[config.mk]
export PLATFORM = ihp-sg13g2
export DESIGN_NAME = uart_boot_loader
export DESIGN_NICKNAME = d
export VERILOG_FILES = /design/src/rtl/uart_boot_loader.sv
export SDC_FILE = /design/constraint.sdc
export NUM_CORES = 1
export LEC_CHECK = 0
export CORE_ASPECT_RATIO = 1.5
export CORE_MARGIN = 25
export CORE_UTILIZATION = 36
export DETAILED_ROUTE_END_ITERATION = 6
export DONT_BUFFER_PORTS = 1
export GPL_ROUTABILITY_DRIVEN = 0
export SYNTH_ARGS = -nofsm -noshare
export SYNTH_HDL_FRONTEND = slang
export SYNTH_SLANG_ARGS = --single-unit
[constraint.sdc]
create_clock -name clk -period 2.26 [get_ports clk]
set_clock_uncertainty 0.15 [all_clocks]
set_input_delay 0.565 -clock clk [delete_from_list [all_inputs] [get_ports clk]]
set_output_delay 0.565 -clock clk [all_outputs]
set_load 0.005 [all_outputs]
[src/rtl/uart_boot_loader.sv]
// UART boot loader: parses a framed program image from the UART byte stream, packs it
// into 16-bit words, writes them to SDRAM and holds the CPU in reset until a good frame.
`timescale 1ns/1ps
module uart_boot_loader #(
  parameter logic [15:0] TIMEOUT = 16'd50000,
  parameter logic [7:0]  SYNC    = 8'h55
) (
  input  logic        clk,
  input  logic        rst,
  input  logic        boot_en,
  input  logic [7:0]  rx_data,
  input  logic        rx_valid,
  output logic [23:0] ram_addr,
  output logic [15:0] ram_wr_data,
  output logic        ram_wr_en,
  input  logic        ram_busy,
  output logic        cpu_hold,
  output logic        loader_active,
  output logic        done,
  output logic [1:0]  error
);

  typedef enum logic [3:0] {
    S_IDLE, S_ADDR, S_LEN, S_DATA_LO, S_DATA_HI, S_CSUM, S_DRAIN, S_DONE, S_ERROR
  } state_t;

  localparam logic [1:0] ERR_CSUM    = 2'd1;
  localparam logic [1:0] ERR_TIMEOUT = 2'd2;
  localparam logic [1:0] ERR_OVERRUN = 2'd3;

  state_t      state;
  logic [1:0]  byte_cnt;
  logic [23:0] base_addr;
  logic [15:0] word_cnt;
  logic [15:0] word_idx;
  logic [15:0] tmo_cnt;
  logic [7:0]  sum;
  logic [7:0]  data_lo;
  logic        csum_ok;

  logic [7:0] sum_next;
  logic       wr_accept;
  logic       wr_stall;
  logic       receiving;
  logic       timed_out;
  logic       start;

  always_comb begin
    sum_next  = sum + rx_data;
    wr_accept = ram_wr_en & ~ram_busy;
    wr_stall  = ram_wr_en & ram_busy;
    receiving = state inside {S_ADDR, S_LEN, S_DATA_LO, S_DATA_HI, S_CSUM};
    timed_out = receiving && !rx_valid && (tmo_cnt == TIMEOUT - 16'd1);
    start     = rx_valid && (rx_data == SYNC) &&
                ((state == S_IDLE) ? boot_en : (state == S_DONE || state == S_ERROR));
  end

  always_ff @(posedge clk) begin
    if (rst) begin
      state         <= S_IDLE;
      byte_cnt      <= 2'd0;
      base_addr     <= 24'd0;
      word_cnt      <= 16'd0;
      word_idx      <= 16'd0;
      tmo_cnt       <= 16'd0;
      sum           <= 8'd0;
      data_lo       <= 8'd0;
      csum_ok       <= 1'b0;
      ram_addr      <= 24'd0;
      ram_wr_data   <= 16'd0;
      ram_wr_en     <= 1'b0;
      cpu_hold      <= 1'b1;
      loader_active <= 1'b0;
      done          <= 1'b0;
      error         <= 2'd0;
    end else begin
      // NOTE: non-blocking assignments; a later assignment to ram_wr_en in this block
      // (a freshly completed word) overrides the acceptance clear below.
      if (wr_accept) ram_wr_en <= 1'b0;
      if (receiving) begin
        tmo_cnt <= rx_valid ? 16'd0 : tmo_cnt + 16'd1;
        if (rx_valid) sum <= sum_next;
      end

      if (timed_out) begin
        state         <= S_ERROR;
        error         <= ERR_TIMEOUT;
        loader_active <= 1'b0;
      end else begin
        case (state)
          S_IDLE, S_DONE, S_ERROR: begin
            if (state == S_IDLE) cpu_hold <= boot_en;
            if (start) begin
              state         <= S_ADDR;
              byte_cnt      <= 2'd0;
              sum           <= 8'd0;
              tmo_cnt       <= 16'd0;
              error         <= 2'd0;
              done          <= 1'b0;
              cpu_hold      <= 1'b1;
              loader_active <= 1'b1;
            end
          end
          S_ADDR: if (rx_valid) begin
            base_addr[{byte_cnt, 3'b000} +: 8] <= rx_data;
            if (byte_cnt == 2'd2) begin
              byte_cnt <= 2'd0;
              state    <= S_LEN;
            end else begin
              byte_cnt <= byte_cnt + 2'd1;
            end
          end
          S_LEN: if (rx_valid) begin
            if (byte_cnt == 2'd0) begin
              word_cnt[7:0] <= rx_data;
              byte_cnt      <= 2'd1;
            end else begin
              word_cnt[15:8] <= rx_data;
              word_idx       <= 16'd0;
              state          <= ({rx_data, word_cnt[7:0]} == 16'd0) ? S_CSUM : S_DATA_LO;
            end
          end
          S_DATA_LO: if (rx_valid) begin
            data_lo <= rx_data;
            state   <= S_DATA_HI;
          end
          S_DATA_HI: if (rx_valid) begin
            // A word completing while its predecessor is still stalled is an overrun;
            // the stalled write is left to finish on its own.
            if (wr_stall) begin
              state         <= S_ERROR;
              error         <= ERR_OVERRUN;
              loader_active <= 1'b0;
            end else begin
              ram_wr_en   <= 1'b1;
              ram_addr    <= base_addr + {8'd0, word_idx};
              ram_wr_data <= {rx_data, data_lo};
              word_idx    <= word_idx + 16'd1;
              state       <= (word_idx + 16'd1 == word_cnt) ? S_CSUM : S_DATA_LO;
            end
          end
          S_CSUM: if (rx_valid) begin
            csum_ok <= (sum_next == 8'd0);
            if (wr_stall) begin
              state <= S_DRAIN;
            end else begin
              state         <= (sum_next == 8'd0) ? S_DONE : S_ERROR;
              done          <= (sum_next == 8'd0);
              cpu_hold      <= (sum_next != 8'd0);
              error         <= (sum_next == 8'd0) ? 2'd0 : ERR_CSUM;
              loader_active <= 1'b0;
            end
          end
          S_DRAIN: if (!wr_stall) begin
            state         <= csum_ok ? S_DONE : S_ERROR;
            done          <= csum_ok;
            cpu_hold      <= !csum_ok;
            error         <= csum_ok ? 2'd0 : ERR_CSUM;
            loader_active <= 1'b0;
          end
          default: ;
        endcase
      end
    end
  end

endmodule

[ihp-sg13g2_excerpts/config.mk]
# Excerpt of ihp-sg13g2/config.mk
# The design's config.mk overrides what is set with ?=.
export DONT_USE_CELLS += \
sg13g2_lgcp_1 \
sg13g2_sighold \
sg13g2_slgcp_1 \
sg13g2_dfrbp_2
export IO_PLACER_V ?= Metal2
export IO_PLACER_H ?= Metal3
export MIN_ROUTING_LAYER    ?= Metal2
export MAX_ROUTING_LAYER    ?= Metal5
[ihp-sg13g2_excerpts/tech.lef]
# Excerpt of ihp-sg13g2/lef/sg13g2_tech.lef
LAYER Metal1
  TYPE ROUTING ;
  DIRECTION HORIZONTAL ;
  PITCH 0.42 ;
  WIDTH 0.16 ;
END Metal1
LAYER Metal2
  TYPE ROUTING ;
  DIRECTION VERTICAL ;
  PITCH 0.48 ;
  WIDTH 0.20 ;
END Metal2
LAYER Metal3
  TYPE ROUTING ;
  DIRECTION HORIZONTAL ;
  PITCH 0.42 ;
  WIDTH 0.20 ;
END Metal3
LAYER Metal4
  TYPE ROUTING ;
  DIRECTION VERTICAL ;
  PITCH 0.48 ;
  WIDTH 0.20 ;
END Metal4
LAYER Metal5
  TYPE ROUTING ;
  DIRECTION HORIZONTAL ;
  PITCH 0.42 ;
  WIDTH 0.20 ;
END Metal5
# Excerpt of ihp-sg13g2/lef/sg13g2_stdcell.lef
SITE CoreSite
  CLASS CORE ;
  SIZE 0.48 BY 3.78 ;
END CoreSite
[ihp-sg13g2_excerpts/setRC.tcl]
# Excerpt of ihp-sg13g2/setRC.tcl
# Resistance in kohm and capacitance in pF, per um of wire. Final timing uses extracted values instead.
set_layer_rc -layer Metal2 -resistance 2.53519E-03 -capacitance 1.69121E-04
set_layer_rc -layer Metal3 -resistance 1.54329E-03 -capacitance 1.82832E-04
set_layer_rc -layer Metal4 -resistance 6.31424E-04 -capacitance 1.66454E-04
set_layer_rc -layer Metal5 -resistance 6.84051E-04 -capacitance 8.57431E-05
set_wire_rc -signal -resistance 2.07259E-03 -capacitance 1.73072E-04
set_wire_rc -clock -resistance 2.48603E-03 -capacitance 1.44812E-04
[ihp-sg13g2_excerpts/cells.lib]
/* Excerpt of the cell library that the flow read, with its values unchanged. It holds, for a
   selection of cell families, the type with the most instances after synthesis (run 1). It also
   covers part of the worst setup path after synthesis (run 1). Some of that path's arcs have their
   delay table, with only the index points near the path's slews and loads. Where several tables fit
   an arc's edges, the slowest sets its delay; tables that set no delay on this path are left out.
   The other tables are samples, cut to their first index points. Everything else is left out. */
/* ihp-sg13g2/lib/sg13g2_stdcell_typ_1p20V_25C.lib */
library (sg13g2_stdcell_typ_1p20V_25C) {
  delay_model : table_lookup;
  capacitive_load_unit (1,pf);
  leakage_power_unit : "1pW";
  time_unit : "1ns";
  voltage_unit : "1V";
  input_threshold_pct_fall : 50;
  input_threshold_pct_rise : 50;
  nom_temperature : 25;
  nom_voltage : 1.2;
  output_threshold_pct_fall : 50;
  output_threshold_pct_rise : 50;
  slew_lower_threshold_pct_fall : 20;
  slew_lower_threshold_pct_rise : 20;
  slew_upper_threshold_pct_fall : 80;
  slew_upper_threshold_pct_rise : 80;
  operating_conditions (sg13g2_stdcell_typ_1p20V_25C) {
    process : 1;
    temperature : 25;
    voltage : 1.2;
  }
  power_lut_template (POWER_7x7ds1) {
    variable_1 : input_transition_time;
    variable_2 : total_output_net_capacitance;
  }
  lu_table_template (TIMING_DELAY_7x7ds1) {
    variable_1 : input_net_transition;
    variable_2 : total_output_net_capacitance;
  }
  power_lut_template (passive_POWER_7x1ds1) {
    variable_1 : input_transition_time;
  }
  cell (sg13g2_a21oi_1) {
    area : 9.072;
    cell_leakage_power : 114.477;
    pin (Y) {
      direction : "output";
      function : "!((A1*A2)+B1)";
      max_capacitance : 0.3;
      internal_power () {
        related_pin : "B1";
        rise_power (POWER_7x7ds1) {
          index_1 ("0.0186, 0.0966, 0.174");
          index_2 ("0.001, 0.0234, 0.039");
          values ( \
            "0.00220478, 0.00264468, 0.0026041", \
            "0.00214634, 0.00240001, 0.00244723", \
            "0.00229774, 0.00232475, 0.00238325" \
          );
        }
      }
    }
    pin (A1) {
      direction : "input";
      capacitance : 0.00301392;
      rise_capacitance : 0.00298592;
      fall_capacitance : 0.00304192;
    }
    pin (A2) {
      direction : "input";
      capacitance : 0.00304949;
      rise_capacitance : 0.00309582;
      fall_capacitance : 0.00300316;
    }
    pin (B1) {
      direction : "input";
      capacitance : 0.00287829;
      rise_capacitance : 0.0029488;
      fall_capacitance : 0.00280779;
    }
  }
  cell (sg13g2_a22oi_1) {
    area : 10.8486;
    pin (Y) {
      direction : "output";
      function : "!((A1*A2)+(B1*B2))";
      max_capacitance : 0.3;
      timing () {
        related_pin : "A1";
        timing_sense : negative_unate;
        timing_type : combinational;
        when : "(A2 * B1)";
        cell_fall (TIMING_DELAY_7x7ds1) {
          index_1 ("0.0186, 0.0966");
          index_2 ("0.001, 0.0234");
          values ( \
            "0.0444888, 0.13967", \
            "0.0760862, 0.181709" \
          );
        }
      }
    }
    pin (A1) {
      direction : "input";
      capacitance : 0.00310361;
      rise_capacitance : 0.00308057;
      fall_capacitance : 0.00312665;
    }
    pin (A2) {
      direction : "input";
      capacitance : 0.00309569;
      rise_capacitance : 0.00314706;
      fall_capacitance : 0.00304433;
    }
    pin (B1) {
      direction : "input";
      capacitance : 0.00303787;
      rise_capacitance : 0.00317505;
      fall_capacitance : 0.0029007;
    }
    pin (B2) {
      direction : "input";
      capacitance : 0.00301539;
      rise_capacitance : 0.00307879;
      fall_capacitance : 0.002952;
    }
  }
  cell (sg13g2_buf_4) {
    area : 14.5152;
    pin (X) {
      direction : "output";
      function : "A";
      max_capacitance : 1.2;
      timing () {
        related_pin : "A";
        timing_sense : positive_unate;
        timing_type : combinational;
        cell_rise (TIMING_DELAY_7x7ds1) {
          index_1 ("0.0966, 0.174");
          index_2 ("0.001, 0.0936, 0.156");
          values ( \
            "0.112562, 0.189354, 0.233147", \
            "0.142069, 0.221334, 0.264958" \
          );
        }
      }
    }
    pin (A) {
      direction : "input";
      capacitance : 0.00370215;
      rise_capacitance : 0.0038592;
      fall_capacitance : 0.00354511;
    }
  }
  cell (sg13g2_buf_8) {
    area : 23.5872;
    pin (X) {
      direction : "output";
      function : "A";
      max_capacitance : 2.4;
      timing () {
        related_pin : "A";
        timing_sense : positive_unate;
        timing_type : combinational;
        cell_rise (TIMING_DELAY_7x7ds1) {
          index_1 ("0.0186, 0.0966, 0.174");
          index_2 ("0.001, 0.1872");
          values ( \
            "0.0558704, 0.128711", \
            "0.0936785, 0.167695", \
            "0.118276, 0.194256" \
          );
        }
      }
    }
    pin (A) {
      direction : "input";
      capacitance : 0.00856578;
      rise_capacitance : 0.00870885;
      fall_capacitance : 0.00842272;
    }
  }
  cell (sg13g2_dfrbpq_1) {
    area : 48.9888;
    cell_leakage_power : 510.516;
    pin (Q) {
      direction : "output";
      function : "IQ";
      max_capacitance : 0.3;
    }
    pin (CLK) {
      direction : "input";
      capacitance : 0.00276968;
      rise_capacitance : 0.00296935;
      fall_capacitance : 0.00253673;
      internal_power () {
        rise_power (passive_POWER_7x1ds1) {
          index_1 ("0.0186, 0.0966");
          values ( \
            "0.0110468, 0.0106605" \
          );
        }
      }
    }
    pin (D) {
      direction : "input";
      capacitance : 0.00141962;
      rise_capacitance : 0.00140953;
      fall_capacitance : 0.00142972;
    }
    pin (RESET_B) {
      direction : "input";
      capacitance : 0.00508666;
      rise_capacitance : 0.00509659;
      fall_capacitance : 0.00507838;
    }
    ff (IQ,IQN) {
      clear : "RESET_B'";
      clocked_on : "CLK";
      next_state : "D";
    }
  }
  cell (sg13g2_mux2_2) {
    area : 19.9584;
    pin (X) {
      direction : "output";
      function : "(!S*A0)+(S*A1)";
      max_capacitance : 0.6;
      timing () {
        related_pin : "S";
        timing_sense : negative_unate;
        timing_type : combinational;
        when : "(A0 * !A1)";
        cell_fall (TIMING_DELAY_7x7ds1) {
          index_1 ("0.0186, 0.0966");
          index_2 ("0.001, 0.0468, 0.078");
          values ( \
            "0.15996, 0.238554, 0.27659", \
            "0.193317, 0.272163, 0.310003" \
          );
        }
      }
    }
    pin (A0) {
      direction : "input";
      capacitance : 0.00277208;
      rise_capacitance : 0.00281155;
      fall_capacitance : 0.0027326;
    }
    pin (A1) {
      direction : "input";
      capacitance : 0.00287527;
      rise_capacitance : 0.00291488;
      fall_capacitance : 0.00283566;
    }
    pin (S) {
      direction : "input";
      capacitance : 0.00504218;
      rise_capacitance : 0.0050886;
      fall_capacitance : 0.00499575;
    }
  }
  cell (sg13g2_nand2_1) {
    area : 7.2576;
    cell_leakage_power : 81.2456;
    pin (Y) {
      direction : "output";
      function : "!(A*B)";
      max_capacitance : 0.3;
    }
    pin (A) {
      direction : "input";
      capacitance : 0.00288593;
      rise_capacitance : 0.00292764;
      fall_capacitance : 0.00284422;
    }
    pin (B) {
      direction : "input";
      capacitance : 0.00297812;
      rise_capacitance : 0.00309603;
      fall_capacitance : 0.0028602;
    }
  }
  cell (sg13g2_nand4_1) {
    area : 10.8864;
    pin (Y) {
      direction : "output";
      function : "!(A*B*C*D)";
      max_capacitance : 0.3;
      timing () {
        related_pin : "D";
        timing_sense : negative_unate;
        timing_type : combinational;
        cell_fall (TIMING_DELAY_7x7ds1) {
          index_1 ("0.0966, 0.174, 0.3294");
          index_2 ("0.001, 0.0234");
          values ( \
            "0.108794, 0.289985", \
            "0.1265, 0.313436", \
            "0.15249, 0.354015" \
          );
        }
      }
    }
    pin (A) {
      direction : "input";
      capacitance : 0.00287103;
      rise_capacitance : 0.00290247;
      fall_capacitance : 0.00283958;
    }
    pin (B) {
      direction : "input";
      capacitance : 0.00301034;
      rise_capacitance : 0.00310698;
      fall_capacitance : 0.00291369;
    }
    pin (C) {
      direction : "input";
      capacitance : 0.00302907;
      rise_capacitance : 0.00313842;
      fall_capacitance : 0.00291972;
    }
    pin (D) {
      direction : "input";
      capacitance : 0.00299934;
      rise_capacitance : 0.00312127;
      fall_capacitance : 0.00287742;
    }
  }
  cell (sg13g2_o21ai_1) {
    area : 9.072;
    pin (Y) {
      direction : "output";
      function : "!((A1+A2)*B1)";
      max_capacitance : 0.3;
      timing () {
        related_pin : "A1";
        timing_sense : negative_unate;
        timing_type : combinational;
        cell_rise (TIMING_DELAY_7x7ds1) {
          index_1 ("0.0186, 0.0966");
          index_2 ("0.001, 0.0234");
          values ( \
            "0.0668415, 0.223627", \
            "0.0953483, 0.256032" \
          );
        }
      }
    }
    pin (A1) {
      direction : "input";
      capacitance : 0.00337155;
      rise_capacitance : 0.00346418;
      fall_capacitance : 0.00327892;
    }
    pin (A2) {
      direction : "input";
      capacitance : 0.0033406;
      rise_capacitance : 0.00352754;
      fall_capacitance : 0.00315366;
    }
    pin (B1) {
      direction : "input";
      capacitance : 0.00320963;
      rise_capacitance : 0.00329962;
      fall_capacitance : 0.00311964;
    }
  }
}
---- Word-level counts from Yosys, hierarchy flattened ----
Index checks and enable logic that the tools add are counted.
operators by class
  divide/modulo/power cells ............... 0
  mux-type cells .......................... 71
  bitwise gates (word level) .............. 6
  reduce and logical (&&, ||, !) cells .... 37
  multipliers ............................. 0
  add/sub/neg operators ................... 6
  $lt $le $gt $ge ......................... 0
  shifts and indexed selects .............. 2
  equal/unequal tests ..................... 37
operators by type and width
  operator                count
  $mux 16                 9
  $mux 4                  14
  $mux 8                  5
  $ne 3x3->1 const B      11
  $add 16x1->16 const B   2
  $pmux 16 s2             1
  $pmux 4 s7              1
  $add 24x16->24          1
  $bwmux 24               1
  $reduce_and 6->1        4
  $shift 8x7->24 const A  1
  $shiftx 8x7->24         1
  $mux 1                  22
  $mux 2                  11
  $ne 2x2->1 const B      11
  $reduce_and 10->1       2
  $eq 16x16->1            1
  $eq 16x16->1 const B    1
  $eq 4x3->1 const B      4
  $logic_not 16->1        1
  $reduce_bool 8->1       2
  $reduce_and 7->1        2
  $reduce_and 4->1        3
  $reduce_bool 5->1       2
  other kinds (31)        46
word-level totals
  bits in read-only memories .............. 0
  bits in writable memories ............... 0
  input bits .............................. 13
  output and inout port bits .............. 46
  register bits ........................... 141
  memories ................................ 0
  latch bits .............................. 0

---- Depth between registers and ports, before layout ----
Gate-level depths: netlist (run 1).
  depth in word-level cells ............... 7
  gate-level depth with buffers ........... 12
  gate-level depth less buffers ........... 8

---- Least setup slack after synthesis (run 1) ----
OpenSTA, ideal clock, no wires.
  path type ............................... input-to-reg
  from .................................... input port rx_data[1]
  to ...................................... register csum_ok
  stages on the path ...................... 11
  setup time .............................. 0.126 ns
  buffers on the path ..................... 3
  setup slack ............................. 0.145 ns
  data arrival time ....................... 1.839 ns
  cell sequence ........................... buf_8 -> a22oi_1 -> o21ai_1 -> a221oi_1 -> buf_4 -> a221oi_1 -> buf_4 -> mux2_2 -> a21oi_2 -> nand4_1 -> a21oi_1
between the ends
  word-level cells in the longest chain between the ends .. 2
RTL lines
  what                  RTL line  source
  from (decl)           11        input logic [7:0] rx_data,
  $add 8x8->8           49        sum_next = sum + rx_data;
  $logic_not 8->1       143       csum_ok <= (sum_next == 8'd0);
  to (signal assigned)  143
  to (decl)             39        logic csum_ok;
No other way between the ends.
A chain may end at the register's enable or synchronous reset.

---- Final worst setup path (run 1) ----
  from .................................... register word_idx[1]
  to ...................................... register state[1]
between the ends
  word-level cells in the longest chain between the ends .. 6
RTL lines
  what                    RTL line  source
  from (decl)             35        logic [15:0] word_idx;
  from (signal assigned)  138       word_idx <= word_idx + 16'd1;
  $add 16x1->16           139       state <= (word_idx + 16'd1 == word_cnt) ? S_CSUM : S_DATA_LO;
  $eq 16x16->1            139
  $mux 3                  139
  $mux 4                  130       if (wr_stall) begin
  $mux 4                  127       S_DATA_HI: if (rx_valid) begin
  $pmux 4 s7              90        case (state)
  to (signal assigned)    139
  to (signal assigned)    147       state <= (sum_next == 8'd0) ? S_DONE : S_ERROR;
  to (signal assigned)    155       state <= csum_ok ? S_DONE : S_ERROR;
  to (decl)               31        state_t state;
No other way between the ends. The select of a mux whose other input is x is not followed.

---- The excerpt's cells in the synthesized netlist (run 1) ----
cells by type
  cell type         count  area of all instances (um2)
  nand2_1           146    1,059.6
  dfrbpq_1          141    6,907.4
  a21oi_1           130    1,179.4
  o21ai_1           80     725.8
  nand4_1           22     239.5
  a22oi_1           17     184.4
  buf_8             9      212.3
  buf_4             4      58.1
  mux2_2            1      20.0
  other types (29)  591    6,011.1
  all cells         1,141  16,597.5

---- Worst setup path after synthesis (run 1), arc by arc ----
OpenSTA, ideal clock, no wires.
start of the path
  path type ............................... input-to-reg
  input arrival ........................... 0.5650 ns
arcs
  cell type  arc      edges         input transition (ns)  fanout  load (pF)  cell delay (ns)
  buf_8      A -> X   rise -> rise  0.0000                 5       0.0199     0.0542
  a22oi_1    A1 -> Y  rise -> fall  0.0226                 3       0.0089     0.0800
  o21ai_1    A1 -> Y  fall -> rise  0.0772                 4       0.0114     0.1626
  a221oi_1   A1 -> Y  rise -> fall  0.1499                 1       0.0036     0.1173
  buf_4      A -> X   fall -> fall  0.0912                 4       0.0158     0.1077
  a221oi_1   A1 -> Y  fall -> rise  0.0295                 1       0.0039     0.1364
  buf_4      A -> X   rise -> rise  0.1182                 5       0.0194     0.1362
  mux2_2     S -> X   rise -> fall  0.0406                 2       0.0084     0.1821
  a21oi_2    A1 -> Y  fall -> rise  0.0452                 5       0.0148     0.0928
  nand4_1    D -> Y   rise -> fall  0.0971                 1       0.0030     0.1251
  a21oi_1    A2 -> Y  fall -> rise  0.0789                 1       0.0014     0.0792
at the end point
  data arrival time ....................... 1.8385 ns
  data required time ...................... 1.9838 ns
  setup slack ............................. 0.1453 ns

==> impl_metrics.ini, run 1 <==
[outcome]
status = finished with violations
violations = max-fanout violations

[critical_path]
crit_chain = nand4_1 -> or4_1 -> nor4_1 -> a21oi_1 -> o21ai_1 -> nand3_1 -> a221oi_1 -> a21oi_1
critical_path_arrival_ns = 2.17
crit_slowest_cell = nand4_1
crit_required_ns = 2.35
critPathTopFamily = simple AND/OR/NAND/NOR gates
worst-path-buf-inv = 0
criticalPathCategory = register to register
start_kind = register
slowest_delay_ns = 0.35
cp-end-kind = register
cp_common_cell = a21oi_1
crit_path_max_fanout = 7

[layout]
finish.instance_area_um2 = 18700
fin_nets = 1307
drive_above_1_share = 0.0590
area_delta_synth_final_pct = 12.9
num_antenna_cells = 0

[synth]
yosys.area.top_type = dfrbpq_1
synth-xor-area-share = 0.0577
syn_avg_cell_area_um2 = 14.5
muxShareOfSynthArea = 0.0296
synth_cells = 1141
synth_ff_type = dfrbpq_1
ys_warn_count = 1
ys_seq_elements = 141
synthDistinctLibCells = 38
yosys.area_share.simple = 0.268
synthesis.area_um2 = 16600
synth_common_cells = nand2_1 (146), dfrbpq_1 (141), a21oi_1 (130)
yosys-top-cells-area = dfrbpq_1 (42%), a21oi_1 (7.1%), nand2_1 (6.4%), o21ai_1 (4.4%), nor2_1 (3.6%)
yosysMostFrequentCell = nand2_1
yosys.area.top_type_share = 0.416
yosysSeqAreaShare = 0.416
synth-compound-area-share = 0.151
synth_comb_area_leader = simple AND/OR/NAND/NOR gates

[grt]
first_global_vias = 7724
antenna_found_initial = 0
grt_pass1_wl_um = 52200
grt_max_degree = 95
overflow = 0
grtUsageTotal = 0.0633

[floorplanning]
ioPinCount = 59
rows = 69
taps = 0
die_w_um = 225
core_um2 = 45600
initial_core_util = 0.364
die-area_um2 = 70500
chipHeight_um = 313

[power]
irDropWorstVdd_uv = 7530
power.leakage_nw = 1750
p_total_mw = 7.51
p_switching_mw = 1.52
power_density_nw_per_um2 = 401
p_sw_frac = 0.203
p_int_mw = 5.98
p_clk_frac = 0.403
seq_power_share = 0.489
comb_power_share = 0.107

[cts]
cts_max_path_buffers = 3
tritoncts = built
cts_root_buffer = buf_8
ctsHoldBuffers = 0
clkSinkCount = 141
insertion_delay_ns = 0.37
h-tree-depth = 5
cts_buffers = 49
clk_pin_slew_ns = 0.03
post-cts-setup-buffers = 0
ctsResizeCount = 0

[sta]
setup_tns_ns = 0
post-route-period-util = 0.920
slew_viol_final = 0
slew_headroom = 0.832
setup_viol = 0
rsz0062_at_grt = no
drv_fanout = 1
tightest_slew_ns = 0.420
fin_crit_ns = 2.08
hold_viol = 0
fmax_ghz = 0.481

[route]
drt_iter0_drc = 509
totalWireLength_um = 33500
drc = 0
vias = 8121
viasPerCell = 6.22
drt-pass1-iter-count = 5
wl_per_cell_um = 25.6
ant_nets = 0

[flow_run]
cap_violations = 0

[min_path]
hp-class = primary input to register

[place]
dpl.hpwl_um = 25400
place_area_um2 = 17200
port-buffer-count = 0
-- final cells by class --
cell class | count | area [µm²]
fillers | 2858 | 26800
flip-flops and latches | 141 | 6910
inverters | 33 | 180
multi-input cells | 847 | 8420
clock inverters | 13 | 70.8
repair buffers | 81 | 637
tie cells | 141 | 1020
clock buffers | 49 | 1500
-- stage by stage --
step | worst slack, ns | utilization | hold slack [ns] | cells
5_1_grt | 0.0417 | 0.411 | 0.0659 | 1305
6_report | 0.181 | 0.411 | 0.100 | 1305
4_1_cts | 0.184 | 0.411 | 0.0998 | 1305
3_5_place_dp | 0.0935 | 0.377 | 0.149 | 1243
2_1_floorplan | 0.145 | - | 0.123 | 1281
3_3_place_gp | 0.142 | 0.377 | 0.143 | 1243
-- worst reg2reg max path: cells and delay by family, from the launching register on --
family / cells / stage delay (ns)
simple gates: 4 / 1.02
compound gates: 4 / 0.54
flops: 1 / 0.24
-- metal layers --
metal	up-vias	global-route usage	wire length, µm
Metal1	4197	-	-
Metal4	2	0.00259	1840
Metal5	-	0	45
Metal3	273	0.0866	12900
Metal2	3649	0.174	18700
-- cells in the final DEF, fill, tap and decap left out, types with 11 or more instances in the layout --
master,instances
a21o_1,15
a21oi_1,130
a221oi_1,15
a22oi_1,17
and2_1,46
and3_1,11
buf_1,70
buf_16,16
buf_8,35
dfrbpq_1,141
inv_1,46
mux2_1,26
nand2_1,146
nand2b_1,18
nand3_1,45
nand3b_1,13
nand4_1,22
nor2_1,82
nor2b_1,16
nor3_1,22
nor4_1,20
o21ai_1,80
or2_1,18
tiehi,141
xnor2_1,36
xor2_1,30
-- flip-flops by register name, indices dropped and copies added (netlist names) --
signal,count
base_addr,24
ram_addr,24
ram_wr_data,16
tmo_cnt,16
word_cnt,16
word_idx,16
data_lo,8
sum,8
state,4
byte_cnt,2
error,2
cpu_hold,1
csum_ok,1
done,1
loader_active,1
ram_wr_en,1
-- worst paths after layout --
path	start	end	slack [ns]	depth (start not counted)
worst max register to register	word_idx[1]$_SDFFE_PP0P_	state[1]$_SDFFE_PP0P_	0.18	8
worst max-delay path	word_idx[1]$_SDFFE_PP0P_	state[1]$_SDFFE_PP0P_	0.18	8
worst min register to register	data_lo[5]$_SDFFE_PP0P_	ram_wr_data[5]$_SDFFE_PP0P_	0.15	2
worst min-delay path	rst	ram_wr_data[14]$_SDFFE_PP0P_	0.10	1
-- power groups by stage --
stage,registers [mW],logic (mW),clock network (mW)
finish,3.67,0.805,3.03
detailed placement,3.71,0.792,0
global route,3.69,0.895,3.20
global placement,3.70,0.780,0
CTS,3.68,0.796,3.07
floorplan,3.63,0.753,0
-- cells by family (layout without fill, tap and decap cells) --
kind of cell,after synthesis,after routing
DFF,141,141
AOI/OAI and AO/OA,258,258
buffers and inverters,152,176
muxes,27,27
other,1,141
xor gates and xnor gates,66,66
and+or+nand+nor,496,496
(Power assumes the default switching activity.)
==> inputs of run 2 (changes only) <==
CORE_UTILIZATION = 45   (was 36)
==> impl_metrics.ini, run 2 (same netlist as run 1, synthesis figures left out) <==
[outcome]
status = finished with violations
violations = max-fanout violations

[critical_path]
slowest_delay_ns = 0.35
worst-path-buf-inv = 0
crit_path_max_fanout = 8
cp_common_cell = a21oi_1
crit_required_ns = 2.35
critical_path_arrival_ns = 2.14
crit_chain = nand4_1 -> or4_1 -> nor4_1 -> a21oi_1 -> o21ai_1 -> nand3_1 -> a221oi_1 -> a21oi_1
criticalPathCategory = register to register
cp-end-kind = register
critPathTopFamily = simple AND/OR/NAND/NOR gates
crit_slowest_cell = or4_1
start_kind = register

[layout]
fin_nets = 1303
drive_above_1_share = 0.0546
final_cells = 1301
final_cell_mix = nand2_1 (146), dfrbpq_1 (141), tiehi (141), a21oi_1 (130), nor2_1 (82)
final_common_cell = nand2_1
reg_top3 = base_addr: 24 flops, ram_addr: 24 flops
finish.instance_area_um2 = 18700
fin_util = 0.519
num_antenna_cells = 0
area_delta_synth_final_pct = 12.6

[route]
vias = 7900
viasPerCell = 6.07
totalWireLength_um = 32800
drc = 0
drt-pass1-iter-count = 5
wl_per_cell_um = 25.2
drt_iter0_drc = 452
ant_nets = 0

[floorplanning]
initial_core_util = 0.461
die-area_um2 = 59000
die_w_um = 207
taps = 0
chipHeight_um = 285
core_um2 = 36000
ioPinCount = 59
rows = 61

[grt]
grt_max_degree = 95
antenna_found_initial = 0
grt_pass1_wl_um = 51200
grtUsageTotal = 0.0747
first_global_vias = 7603
overflow = 0

[sta]
setup_viol = 0
hold_viol = 0
rsz0062_at_grt = no
whs_ns = 0.0960
fmax_ghz = 0.488
setup_tns_ns = 0
setup_ws_ns = 0.210
post-route-period-util = 0.907
drv_fanout = 1
fin_crit_ns = 2.05
slew_headroom = 0.853
tightest_slew_ns = 0.368
slew_viol_final = 0

[flow_run]
cap_violations = 0

[place]
port-buffer-count = 0
place_area_um2 = 17100
post-place-ws_ns = 0.117
dpl.hpwl_um = 24700
dp_cells = 1238

[cts]
ctsResizeCount = 0
cts_root_buffer = buf_8
h-tree-depth = 5
tritoncts = built
cts_max_path_buffers = 3
insertion_delay_ns = 0.38
clkSinkCount = 141
cts_buffers = 49
clk_pin_slew_ns = 0.03

[power]
power.leakage_nw = 1160
irDropWorstVdd_uv = 8540
p_total_mw = 7.51
power_density_nw_per_um2 = 402

[min_path]
hp-class = primary input to register
==> run 2: power by group <==
group          internal, mW  total [mW]  switching [mW]
Combinational         0.302       0.796           0.494
Sequential             3.57        3.67           0.105
Clock                  2.11        3.04           0.930
==> run 2: layout make-up <==
type | instances | area, µm²
Timing Repair Buffer | 77 | 582
Sequential cell | 141 | 6910
Tie cell | 141 | 1020
Inverter | 33 | 180
Fill cell | 2084 | 17300
Clock buffer | 49 | 1500
Clock inverter | 13 | 70.8
Multi-Input combinational cell | 847 | 8420
==> run 2: repair_timing <==
item,CTS,global route
hold buffers,0,0
setup endpoints to repair,0,1
setup buffers,0,1
==> run 2: final timing paths <==
check,from,end,slack [ns],depth (start not counted)
hold reg to reg,data_lo[6]$_SDFFE_PP0P_,ram_wr_data[6]$_SDFFE_PP0P_,0.14,2
setup / recovery,word_idx[6]$_SDFFE_PP0P_,state[1]$_SDFFE_PP0P_,0.21,8
setup reg to reg,word_idx[6]$_SDFFE_PP0P_,state[1]$_SDFFE_PP0P_,0.21,8
hold / removal,rst,ram_wr_data[13]$_SDFFE_PP0P_,0.1,1
==> run 2: layer usage <==
layer / GRT usage / vias to the layer above / part of all wire / wire (µm)
Metal4: 0.00305 / 0 / 0.044 / 1440
Metal3: 0.105 / 203 / 0.39 / 12900
Metal1: - / 4179 / - / -
Metal5: 0 / - / 0 / 0
Metal2: 0.201 / 3518 / 0.56 / 18500
==> inputs of run 3 (changes only) <==
ABC_AREA = 1   (was default)
CTS_CLUSTER_DIAMETER = 60   (was default)
SKIP_CTS_REPAIR_TIMING = 1   (was default)
==> impl_metrics.ini, run 3 <==
[power]
p_sw_frac = 0.214
p_clk_frac = 0.378
comb_power_share = 0.130
seq_power_share = 0.492
power.leakage_nw = 914
p_int_mw = 6.28
power_density_nw_per_um2 = 472
irDropWorstVdd_uv = 6550
p_switching_mw = 1.71

[place]
place_area_um2 = 15100
dpl.hpwl_um = 20200
port-buffer-count = 0
post-place-ws_ns = -0.0809
dp_cells = 1115

[cts]
cts_root_buffer = buf_8
h-tree-depth = 5
clkSinkCount = 141
tritoncts = built
clk_pin_slew_ns = 0.02
cts_buffers = 49
insertion_delay_ns = 0.37
cts_max_path_buffers = 3

[layout]
reg_top3 = base_addr: 24 flops, ram_addr: 24 flops
num_antenna_cells = 0
final_cell_mix = tiehi (141), inv_1 (139), dfrbpq_1 (134), o21ai_1 (117), a21oi_1 (117)
area_delta_synth_final_pct = 21.5
drive_above_1_share = 0.0868
finish.instance_area_um2 = 16900
final_common_cell = tiehi
final_cells = 1198
fin_nets = 1200
layout.filler_cells = 1717

[critical_path]
critical_path_arrival_ns = 2.29
cp-end-kind = register
criticalPathCategory = register to register
crit_required_ns = 2.35
crit_start = word_idx[0]$_SDFFE_PP0P_
reg2reg_from = word_idx[0]$_SDFFE_PP0P_
endpoint = state[2]$_SDFFE_PP0P_
reg2reg_depth = 15
rrSetupSlack_ns = 0.06
slowest_delay_ns = 0.19
crit_cells = 15
critPathTopFamily = simple AND/OR/NAND/NOR gates
start_kind = register
worstReg2RegEnd = state[2]$_SDFFE_PP0P_
crit_path_max_fanout = 4
worst-path-buf-inv = 2
crit_slowest_cell = dfrbpq_2
crit_chain = buf_1 -> nand2_1 -> xor2_1 -> xnor2_1 -> nand3_1 -> nor3_2 -> nand4_1 -> nor4_2 -> nand4_1 -> nor3_2 -> nand4_1 -> buf_2 -> nor2_2 -> nor3_2 -> nor2_2

[sta]
whs_ns = 0.103
setup_ws_ns = 0.0595
tightest_slew_ns = 0.480
slew_headroom = 0.809
hold_viol = 0
rsz0062_at_grt = yes
post-route-period-util = 0.974
slew_viol_final = 0
drv_fanout = 1
setup_tns_ns = 0
fin_crit_ns = 2.20
fmax_ghz = 0.454
setup_viol = 0

[floorplanning]
taps = 0
die-area_um2 = 51400
chipHeight_um = 265
ioPinCount = 59
die_w_um = 194
rows = 56
core_um2 = 30300
initial_core_util = 0.460

[outcome]
violations = max-fanout violations
status = finished with violations

[synth]
ys_warn_count = 1
yosys.area.top_type_share = 0.496
synth_ff_type = dfrbpq_1
yosys.area.top_type = dfrbpq_1
syn_avg_cell_area_um2 = 14.6
yosysMostFrequentCell = dfrbpq_1
synth_cells = 956
synth_common_cells = dfrbpq_1 (141), inv_1 (127), a21oi_1 (119)
ys_seq_elements = 141
synthDistinctLibCells = 32
yosysSeqAreaShare = 0.496
synthesis.area_um2 = 13900
yosys-top-cells-area = dfrbpq_1 (50%), a21oi_1 (7.8%), o21ai_1 (7.6%), nand2_1 (6.0%), inv_1 (5.0%)

[grt]
grtUsageTotal = 0.0700
first_global_vias = 6357
overflow = 0
grt_max_degree = 28
grt_pass1_wl_um = 41000
antenna_found_initial = 0

[route]
drt-pass1-iter-count = 4
drt_iter0_drc = 369
vias = 6679
totalWireLength_um = 26500
wl_metal2_um = 15800
ant_nets = 0
dr_wl_metal3_um = 9800
wl_per_cell_um = 22.1
wl_metal4_um = 909
drc = 0
viasPerCell = 5.58

[flow_run]
cap_violations = 0

[min_path]
hold_depth = 1
hp-class = primary input to register
==> run 3: power by group through the flow <==
stage	Clock [mW]	Sequential (mW)	Combinational (mW)
3_3_place_gp	0	3.96	0.964
2_1_floorplan	0	3.89	0.745
4_1_cts	3.06	3.93	0.985
6_report	3.02	3.93	1.04
5_1_grt	3.18	3.96	1.17
3_5_place_dp	0	3.96	0.975
==> run 3: per-layer routing <==
layer   share of wire  GRT usage  vias to the layer above
Metal4          0.034   0.000519                        4
Metal1              -          -                     3578
Metal2           0.60      0.198                     2954
Metal3           0.37     0.0926                      143
Metal5        0.00083          0                        -
==> run 3: area by class of cell <==
class                      count  area [µm²]  share of cell area
multi-input combinational    628        5900               0.349
tie                          141        1020              0.0605
clock inverter                13        70.8             0.00418
inverter                     128         700              0.0414
clock buffer                  49        1500              0.0890
sequential                   141        6920               0.409
timing repair buffer          98         786              0.0465
==> run 3: stage by stage <==
stage	util	power, mW
3_3_place_gp	0.499	4.92
6_report	0.558	7.99
2_1_floorplan	-	4.64
3_5_place_dp	0.499	4.94
5_1_grt	0.558	8.31
4_1_cts	0.551	7.98
==> run 3: logic make-up (layout without fill, tap and decap cells) <==
logic type      Yosys count  in the layout  synth area share
xor+xnor                 58             58            0.0605
flops                   141            141             0.496
other cells               1            141          0.000521
compound gates          258            258             0.172
buf+inv                 186            288            0.0846
simple gates            312            312             0.186
==> run 3: worst min path at each step <==
stage                         endpoint               startpoint  slack [ns]
2_1_floorplan  data_lo[7]$_SDFFE_PP0P_  data_lo[7]$_SDFFE_PP0P_        0.12
3_3_place_gp   data_lo[4]$_SDFFE_PP0P_  data_lo[4]$_SDFFE_PP0P_        0.13
3_5_place_dp   data_lo[4]$_SDFFE_PP0P_  data_lo[4]$_SDFFE_PP0P_        0.13
4_1_cts           ram_wr_en$_SDFF_PP0_                      rst        0.09
5_1_grt          error[1]$_SDFFE_PP0P_                      rst        0.08
6_report          ram_wr_en$_SDFF_PP0_                      rst        0.10
